<file path="src/rtl/shift_pkg.sv">
// Shared definitions for the sequential shifter: operation codes and FSM state encoding.
package shift_pkg;

    typedef enum logic [1:0] {
        SH_PASS = 2'b00,
        SH_LSL  = 2'b01,
        SH_LSR  = 2'b10,
        SH_ASR  = 2'b11
    } sh_op_e;

    typedef enum logic [1:0] {
        ST_IDLE  = 2'b00,
        ST_SHIFT = 2'b01,
        ST_DONE  = 2'b10
    } state_e;

endpackage

</file>
<file path="src/rtl/shift_step.sv">
// Combinational single-position shifter; reports the bit that leaves the register.
module shift_step
    import shift_pkg::*;
#(
    parameter int WIDTH = 16
) (
    input  logic [WIDTH-1:0] r,
    input  logic [1:0]       op,
    output logic [WIDTH-1:0] r_next,
    output logic             out_bit
);

    // One-position step selected by op; pass leaves the value untouched
    always_comb begin
        r_next  = r;
        out_bit = 1'b0;
        case (op)
            SH_LSL: begin
                r_next  = {r[WIDTH-2:0], 1'b0};
                out_bit = r[WIDTH-1];
            end
            SH_LSR: begin
                r_next  = {1'b0, r[WIDTH-1:1]};
                out_bit = r[0];
            end
            SH_ASR: begin
                r_next  = {r[WIDTH-1], r[WIDTH-1:1]};
                out_bit = r[0];
            end
            default: begin
                r_next  = r;
                out_bit = 1'b0;
            end
        endcase
    end

endmodule

</file>
<file path="src/rtl/shift_seq.sv">
// Sequential multi-position shifter, one bit per clock, with start/ready and valid/ready handshakes.
// Optional build macro SHIFT_SEQ_CARRY_OUT_EN enables carry_out tracking (tied to 0 otherwise).
module shift_seq
    import shift_pkg::*;
#(
    parameter int WIDTH = 16,
    parameter int AMT_W = $clog2(WIDTH) + 1
) (
    input  logic             clk,
    input  logic             reset,
    input  logic             start,
    output logic             start_ready,
    input  logic [WIDTH-1:0] data_in,
    input  logic [1:0]       op,
    input  logic [AMT_W-1:0] amt,
    output logic             busy,
    output logic [WIDTH-1:0] result,
    output logic             result_valid,
    input  logic             result_ready,
    output logic             carry_out
);

    localparam logic [AMT_W-1:0] AMT_MAX = AMT_W'(WIDTH);

    state_e           state_q, state_d;
    logic [WIDTH-1:0] result_q, result_d;
    logic [1:0]       op_q, op_d;
    logic [AMT_W-1:0] count_q, count_d;
    logic [AMT_W-1:0] k_s;
    logic [WIDTH-1:0] step_r_s;
    logic             step_out_s;
    logic             start_ready_q, busy_q, result_valid_q;

    assign k_s = (amt > AMT_MAX) ? AMT_MAX : amt;

    shift_step #(.WIDTH(WIDTH)) u_step (
        .r       (result_q),
        .op      (op_q),
        .r_next  (step_r_s),
        .out_bit (step_out_s)
    );

    // Next-state and datapath update
    always_comb begin
        state_d  = state_q;
        result_d = result_q;
        op_d     = op_q;
        count_d  = count_q;
        case (state_q)
            ST_IDLE: begin
                if (start) begin
                    result_d = data_in;
                    op_d     = op;
                    if ((op == SH_PASS) || (k_s == {AMT_W{1'b0}})) begin
                        count_d = {AMT_W{1'b0}};
                        state_d = ST_DONE;
                    end else begin
                        count_d = k_s;
                        state_d = ST_SHIFT;
                    end
                end else begin
                    state_d = ST_IDLE;
                end
            end
            ST_SHIFT: begin
                result_d = step_r_s;
                count_d  = count_q - AMT_W'(1);
                if (count_q == AMT_W'(1)) begin
                    state_d = ST_DONE;
                end else begin
                    state_d = ST_SHIFT;
                end
            end
            ST_DONE: begin
                if (result_ready) begin
                    state_d = ST_IDLE;
                end else begin
                    state_d = ST_DONE;
                end
            end
            default: begin
                state_d = ST_IDLE;
            end
        endcase
    end

    // State, datapath and handshake flags; flags are decoded from the next state so they are registered
    always_ff @(posedge clk) begin
        if (reset) begin
            state_q        <= ST_IDLE;
            result_q       <= {WIDTH{1'b0}};
            op_q           <= 2'b00;
            count_q        <= {AMT_W{1'b0}};
            start_ready_q  <= 1'b1;
            busy_q         <= 1'b0;
            result_valid_q <= 1'b0;
        end else begin
            state_q        <= state_d;
            result_q       <= result_d;
            op_q           <= op_d;
            count_q        <= count_d;
            start_ready_q  <= (state_d == ST_IDLE);
            busy_q         <= (state_d != ST_IDLE);
            result_valid_q <= (state_d == ST_DONE);
        end
    end

`ifdef SHIFT_SEQ_CARRY_OUT_EN
    logic carry_q, carry_d;

    // Carry clears on accept and captures each bit leaving the register while shifting
    always_comb begin
        carry_d = carry_q;
        if ((state_q == ST_IDLE) && start) begin
            carry_d = 1'b0;
        end else if (state_q == ST_SHIFT) begin
            carry_d = step_out_s;
        end else begin
            carry_d = carry_q;
        end
    end

    // Carry register
    always_ff @(posedge clk) begin
        if (reset) begin
            carry_q <= 1'b0;
        end else begin
            carry_q <= carry_d;
        end
    end

    assign carry_out = carry_q;
`else
    // The shifted-out bit is deliberately discarded when carry tracking is off.
    assign carry_out = step_out_s & 1'b0;
`endif

    assign start_ready  = start_ready_q;
    assign busy         = busy_q;
    assign result_valid = result_valid_q;
    assign result       = result_q;

endmodule
</file>
<file path="config.mk">
export PLATFORM = asap7
export DESIGN_NAME = shift_seq
export DESIGN_NICKNAME = d
export VERILOG_FILES = /design/src/rtl/shift_pkg.sv /design/src/rtl/shift_step.sv /design/src/rtl/shift_seq.sv
export SDC_FILE = /design/constraint.sdc
export NUM_CORES = 1
export LEC_CHECK = 0
export BUFFER_PORTS_ARGS = -buffer_cell BUFx3_ASAP7_75t_R
export CAP_MARGIN = 5
export CORE_AREA = 0.5 0.5 8.3 7.7
export CORNER = TC
export DETAILED_ROUTE_END_ITERATION = 10
export DIE_AREA = 0 0 8.8 8.2
export PLACE_DENSITY = 0.77
export SYNTH_ARGS = -nofsm -noshare
export SYNTH_HDL_FRONTEND = slang
export SYNTH_SLANG_ARGS = --single-unit
</file>
<file path="constraint.sdc">
# times in ps, capacitances in fF
create_clock -name clk -period 210 [get_ports clk]
set_clock_uncertainty 10 [all_clocks]
set_input_delay 21 -clock clk [delete_from_list [all_inputs] [get_ports clk]]
set_output_delay 21 -clock clk [all_outputs]
set_load 0.5 [all_outputs]
</file>
* Word-level counts from Yosys, hierarchy flattened
Index checks and enable logic that the tools add are counted.
** Word-level totals
- Flip-flop bits (word level) :: 28
- Logic and storage cells :: 44
- Input bits :: 27
- Output and inout port bits :: 20
** Operators by class
- $lt $le $gt $ge :: 1
- Eq/ne operators :: 11
- Add/subtract/negate cells :: 1
- Reductions and logical operators :: 11
- Multiplexer cells :: 12
** Operators with widths (count)
- $pmux W16 S3 :: 1
- $pmux W16 S2 :: 1
- $mux W16 :: 1
- $mux W5 :: 3
- $pmux W5 S2 :: 1
- $eq A2 B2 Y1 const B :: 4
- $mux W2 :: 4
- $logic_not A2 Y1 :: 3
- $pmux W2 S3 :: 1
- $eq A5 B1 Y1 const B :: 1
- $gt A5 B5 Y1 const B :: 1
- $logic_not A5 Y1 :: 1
- $sub A5 B1 Y5 const B :: 1
- $eq A2 B1 Y1 const B :: 2
- $ne A2 B2 Y1 const B :: 2
- $ne A4 B1 Y1 const B :: 1
- $reduce_and A2 Y1 :: 2
- $reduce_and A4 Y1 :: 1
- $reduce_bool A2 Y1 :: 2
- $ne A3 B1 Y1 const B :: 1
- $reduce_and A3 Y1 :: 1
- $logic_or A1 B1 Y1 :: 1

* Depth between registers and ports, before layout
Gate-level depths: netlist of run 1.
- Depth after elaboration :: 8
- Depth in mapped cells :: 6
- Mapped depth without buffers :: 4

* Modules after synthesis
From an unflattened synthesis of run 1, not the netlist that was laid out.
** Second synthesis, totals
- Cell total of the unflattened synthesis :: 254
- Area total of the unflattened synthesis :: 28.096 sq um
** By module, submodules not included
- shift_seq :: cells each 186, times used 1, area an instance 22.103 sq um, seq. area each 7.873 sq um
- shift_step :: cells each 68, times used 1, area an instance 5.992 sq um, seq. area each 0.000 sq um

* Worst setup path before layout of run 1
OpenSTA, ideal clock, no wires.
- Path kind :: register -> register
- Start point :: register state_q[0]
- End point :: register result_q[10], in the netlist result[10]
- Period minus slack after synthesis :: 231.8 ps
- Data required time :: 179.9 ps
- Library setup time :: 20.1 ps
- Buffers on the path :: 2
- Path slack :: -21.8 ps
- Stages on the path, launching flop included :: 7
- Data arrival time :: 201.7 ps
- Cell sequence :: DFFHQNx1 > INVx4 > OA21x2 > BUFx6f > NAND2x2 > BUFx3 > OA211x2
** Between the ends
- Word-level cells in the longest chain between the ends :: 3
- Elaborated cells on any way between the ends :: 7
- Classes of those cells :: eq/ne: 3; mux: 1; reduce/logical: 3
** RTL lines
- start: declaration :: RTL line shift_seq.sv:25 : state_e state_q, state_d;
- start signal: assignment :: RTL line shift_seq.sv:98 : state_q <= state_d;
- $eq A2 B1 Y1 / $logic_not A2 Y1 (equally long branches) :: RTL line shift_seq.sv:49 : case (state_q)
- $ne A4 B1 Y1 (no source line) (tied with other cells)
- $reduce_and A3 Y1 (no source line)
- end signal: assignment :: RTL line shift_seq.sv:91 : result_q <= {WIDTH{1'b0}};
- end signal: assignment :: RTL line shift_seq.sv:99 : result_q <= result_d;
- end: declaration :: RTL line shift_seq.sv:26 : logic [WIDTH-1:0] result_q, result_d;
Several ways; a longest one is shown, not always the timed one.
A chain may end at the register's enable or synchronous reset.

==> results.toml, run 1 <==
[placement]
globalplace.congestion = 0.535
dp_hpwl_um = 386
port_buffers = 45
place_area_um2 = 31.3

[drt]
wirelength_um = 554
drtAntennaViolNets = 0
vias = 2217
drtPass1Iterations = 4
vias_per_cell = 6.64
routedWlPerCell_um = 1.66
m2_length_um = 202
drc_errors = 0
wl_m3_um = 263
wl_m4_um = 66
first_iter_violations = 36

[global_route]
grt_max_degree = 20
grt_overflow = 0
grt_pass1_vias = 2075
grt_pass1_wl_um = 913
grt_usage_pct = 9.83

[clocking]
cts.sinks = 27
cts_buffers = 3
htreeDepth = 1
cts_tree = "built"
cts.path.max_buffers = 2
cts.clk_slew.worst_paths_ps = 47
clock_tree.root_cell = "BUFx2"
clk_latency_ps = 53

[cells_and_area]
area_growth_pct = 29.9
nets = 310
layout_common_cells = "56 x BUFx3, 44 x AO21x1, 27 x DFFHQNx1"
layout-drive-gt1-share_pct = 51.1
antenna_cells = 0
layout_commonest_cell = "BUFx3"
final_cell_area_um2 = 33.4

[die]
die_h_um = 8.20
fp.dieArea_um2 = 72.2
num_io_pins = 47
rows = 26
start_util_pct = 47.4
core_area_um2 = 54.2
die_x_um = 8.80

[sta]
tightest_slew_ps = 66.6
clock.fmax_ghz = 4.42
slew_headroom_pct = 79.2
hold_violations = 5
post-route-min-period_ps = 226
layout_setup_ws_ps = -16.0
rsz0062_at_grt = "true"
whs_ps = -33.2
finalCritPeriodShare_pct = 108
finalSetupViolations = 27
slew_violations = 0

[logic_synthesis]
synth_area_leaders = "DFFHQNx1 31%, AO21x1 15%, OA211x2 8.2%"
syn_area_per_cell_um2 = 0.119
synth_top_area_share_pct = 30.6
ys.flop_type = "DFFHQNx1"
async_flop_share_pct = 0
synth.largest_area_cell = "DFFHQNx1"
synth_seq_area_share_pct = 30.6
synth_cell_types = 35
syn_nets = 243
synth_area_um2 = 25.7
yosysWarnings = 1
ys_ff_latch = 27
syn_inst = 216

[pwr]
ir_drop_v = 0.00304
leakage_uw = 0.0315
totalPowerFinal_uw = 481
power.density_mw_per_mm2 = 14400

[worst_setup_path]
critPathBufInv = 2
end_kind = "flip-flop"
crit_required_ps = 244
crit_path_start_kind = "flip-flop"
crit_path_start = "result_valid"
crit_chain = "INVx3, BUFx6f, OR3x2, OR2x2, AOI21x1"
critPathKind = "flip-flop to flip-flop"
crit_arrival_ps = 260
crit_slowest_cell = "DFFHQNx1"
crit-reg2reg-launch = "result_valid"
max_stage_delay_ps = 80
path_max_fanout = 6
crit_family = "flip-flops"

[run_status]
failed_checks = "hold timing, setup timing"
status = "finished, violations left"

[flow_run]
drv_cap = 0

[worst_hold_path]
min_from = "reset"
hp-class = "input port to flip-flop"
metrics by stage:
step | cells | setup slack, ps | util, % | TNS [ps]
6_report | 334 | -16.0 | 61.6 | -349
5_1_grt | 334 | -23.7 | 61.6 | -545
4_1_cts | 330 | -15.7 | 60.9 | -335
3_5_place_dp | 313 | -14.6 | 57.8 | -187
3_3_place_gp | 313 | -12.4 | 57.8 | -166
2_1_floorplan | 216 | -16.8 | - | -175
kinds of logic after synthesis:
logic type                Yosys count  share of synthesized area (%)
DFF                                27                           30.6
AOI/OAI and AO/OA                  93                           37.3
xor gates and xnor gates            2                           1.25
and+or+nand+nor                    50                           19.1
buffers and inverters              43                           11.6
other                               1                          0.170
sequential cells by signal, indices dropped and copies added (netlist names):
name          flops
busy              1
count_q           5
op_q              2
result           16
result_valid      1
start_ready       1
state_q           1
final timing paths:
| check | end | slack [ps] | cells past startpoint |
|---|---|---|---|
| setup / recovery | result_valid | -16 | 5 |
| hold / removal | result_valid | -33 | 2 |
| setup reg to reg | result_valid | -16 | 5 |
| hold reg to reg | result[0] | 50 | 1 |
report_power, final:
group	leakage, µW	total, µW	internal, µW	switching (µW)
sequential	0.00611	197	180	16.3
combinational	0.0252	217	126	90.7
clock	0.000273	67.3	19.6	47.8
cell usage after synthesis (2+ instances only):
| library cell | instances |
|---|---|
| AND2x2 | 6 |
| BUFx6f | 3 |
| OR3x1 | 4 |
| OA21x2 | 19 |
| OA211x2 | 18 |
| BUFx3 | 6 |
| AND4x1 | 3 |
| AO21x1 | 45 |
| DFFHQNx1 | 27 |
| NAND2x1 | 6 |
| AND3x1 | 3 |
| OR2x2 | 4 |
| OAI21x1 | 4 |
| OR5x1 | 2 |
| NOR2x1 | 16 |
| INVx1 | 23 |
| BUFx2 | 8 |
| XNOR2x2 | 2 |
layer usage:
| layer | track usage (%) | up-vias | part of all wire (%) |
|---|---|---|---|
| M2 | 22.5 | 1125 | 36 |
| M7 | 0 | - | 0 |
| M3 | 19.6 | 179 | 47 |
| M5 | 3.33 | 0 | 3.8 |
| M6 | 0 | 0 | 0 |
| M4 | 2.23 | 34 | 12 |
| M1 | - | 879 | - |
worst reg2reg max path, stage delays in order (launching register included):
cell and delay, ps:
DFFHQNx1 80, INVx3 20, BUFx6f 23, OR3x2 44
OR2x2 29, AOI21x1 11
timing repair:
| item | CTS | global route |
|---|---|---|
| setup buffers | 5 | 1 |
| resized for setup | 9 | 0 |
| gates cloned | 2 | 0 |
| endpoints found under the hold margin | 11 | 8 |
| pin swaps | 4 | 0 |
| setup endpoints to repair | 27 | 27 |
| hold buffers | 6 | 3 |
cell type report:
cell class              count  area [µm²]
clock buffers               4       0.292
fillers                   309        20.8
inverters                  25        1.17
multi-input cells         145        14.9
flip-flops and latches     27        7.87
well taps                  52        1.52
tie cells                   1      0.0437
repair buffers             80        7.61
Power figures use the tool's default switching activity.
==> run 2: changes to the inputs <==
- CORE_AREA: 0.5 0.5 8.3 7.7 -> 0.5 0.5 8.1 7.6
- CTS_BUF_LIST: unset -> BUFx2_ASAP7_75t_R
- DIE_AREA: 0 0 8.8 8.2 -> 0 0 8.6 8.1
- PLACE_DENSITY: 0.77 -> 0.79
==> run 2 against run 1 <==
Effect of this change: total power grew 0.73%; via count grew 0.99%; design area grew 1.7%; sequential power is essentially flat; largest cell class unchanged; the flow finishes with violations (setup timing); register-to-register slack lost 4 ps; global-route usage shrank 0.099 points.
==> results.toml, run 2 (same netlist as run 1, synthesis figures left out) <==
[sta]
layout_setup_ws_ps = -19.6
slew_headroom_pct = 82.4
clock.fmax_ghz = 4.35
whs_ps = 1.80
rsz0062_at_grt = "true"
finalSetupViolations = 26
finalCritPeriodShare_pct = 109
slew_violations = 0
hold_violations = 0
tightest_slew_ps = 56.4
post-route-min-period_ps = 230

[clocking]
cts.path.max_buffers = 2
clock_tree.root_cell = "BUFx2"
cts_buffers = 3
cts.sinks = 27
clk_latency_ps = 51
cts_tree = "built"
cts.clk_slew.worst_paths_ps = 46
htreeDepth = 1

[cells_and_area]
layout-drive-gt1-share_pct = 51.7
post-route-util_pct = 64.0
multi_input_area_um2 = 14.9
nets = 316
antenna_cells = 0
layout_common_cells = "62 x BUFx3, 45 x AO21x1, 27 x DFFHQNx1"
seq_area_um2 = 7.87
largest_register_ffs = 16
layout_commonest_cell = "BUFx3"
fillCellCount = 290
area_growth_pct = 32.2

[drt]
drtPass1Iterations = 4
vias = 2239
wl_m4_um = 64
routedWlPerCell_um = 1.60
drc_errors = 0
vias_per_cell = 6.59
drtAntennaViolNets = 0
wl_m3_um = 261
m2_length_um = 200
first_iter_violations = 37
wirelength_um = 544

[die]
die_x_um = 8.60
start_util_pct = 48.4
fp.dieArea_um2 = 69.7
die_h_um = 8.10
rows = 26
num_io_pins = 47
core_area_um2 = 53.1

[global_route]
grt_overflow = 0
grt_pass1_wl_um = 897
grt_max_degree = 30
grt_usage_pct = 9.74
grt_pass1_vias = 2108

[worst_setup_path]
crit_arrival_ps = 277
critPathBufInv = 2
crit_slowest_cell = "DFFHQNx1"
crit_family = "compound AO/OA/AOI/OAI gates"
crit_required_ps = 258
crit_path_start_kind = "flip-flop"
end_kind = "flip-flop"
critPathKind = "flip-flop to flip-flop"
max_stage_delay_ps = 74
path_max_fanout = 17
crit_chain = "BUFx3, BUFx6f, AO21x1, AO222x2, AND2x4"

[placement]
dp_hpwl_um = 380
globalplace.congestion = 0.533
port_buffers = 45

[worst_hold_path]
hp-class = "input port to flip-flop"

[pwr]
leakage_uw = 0.0325
ir_drop_v = 0.00384
power.density_mw_per_mm2 = 14300

[flow_run]
drv_cap = 0

[run_status]
status = "finished, violations left"
failed_checks = "setup timing"
## run 2: cell type report
cell class | instances | share of cell area [%]
Multi-Input combinational cell | 145 | 44.0
Sequential cell | 27 | 23.2
Tap cell | 52 | 4.46
Timing Repair Buffer | 86 | 23.9
Inverter | 25 | 3.48
Tie cell | 1 | 0.129
Clock buffer | 4 | 0.858
## run 2: worst paths after layout
check,from,endpoint,slack [ps],cells past startpoint
setup / recovery,state_q[0],count_q[3],-20,5
hold reg to reg,result[0],result[0],51,1
setup reg to reg,state_q[0],count_q[3],-20,5
hold / removal,data_in[0],result[0],2,4
## run 2: repair_timing
action	4_1_cts	5_1_grt
pin swaps	4	7
setup buffers	4	5
hold buffers	10	0
hold endpoints to repair	11	0
gates cloned	0	2
endpoints found under the setup margin	26	27
gates resized for setup	4	10
## run 2: power by group
group | total, µW | internal, µW | switching [µW]
Sequential | 196 | 181 | 15.8
Combinational | 223 | 130 | 92.4
Clock | 65.2 | 19.6 | 45.7
## run 2: metal layers
metal | part of all wire, % | track usage (%)
M4 | 12 | 2.38
M3 | 48 | 19.7
M7 | 0 | 0
M2 | 37 | 22.6
M5 | 3.1 | 2.41
M6 | 0 | 0
## run 2: worst reg2reg max path: cells and delay by family (launching register included)
family          cells  stage delay, ps
compound gates      2              81
buf+inv             2              53
flops               1              74
simple gates        1              19
## run 2: per-stage QoR
stage	TNS (ps)	worst slack, ps	instances	area [µm²]	total power, µW
final	-312	-19.6	340	34.0	484
after global routing	-479	-25.5	340	34.0	499
after CTS	-298	-17.6	333	33.0	475
after detailed placement	-294	-16.1	315	31.4	408
after global placement	-229	-13.0	315	31.4	406
after floorplan	-175	-16.8	216	25.8	358
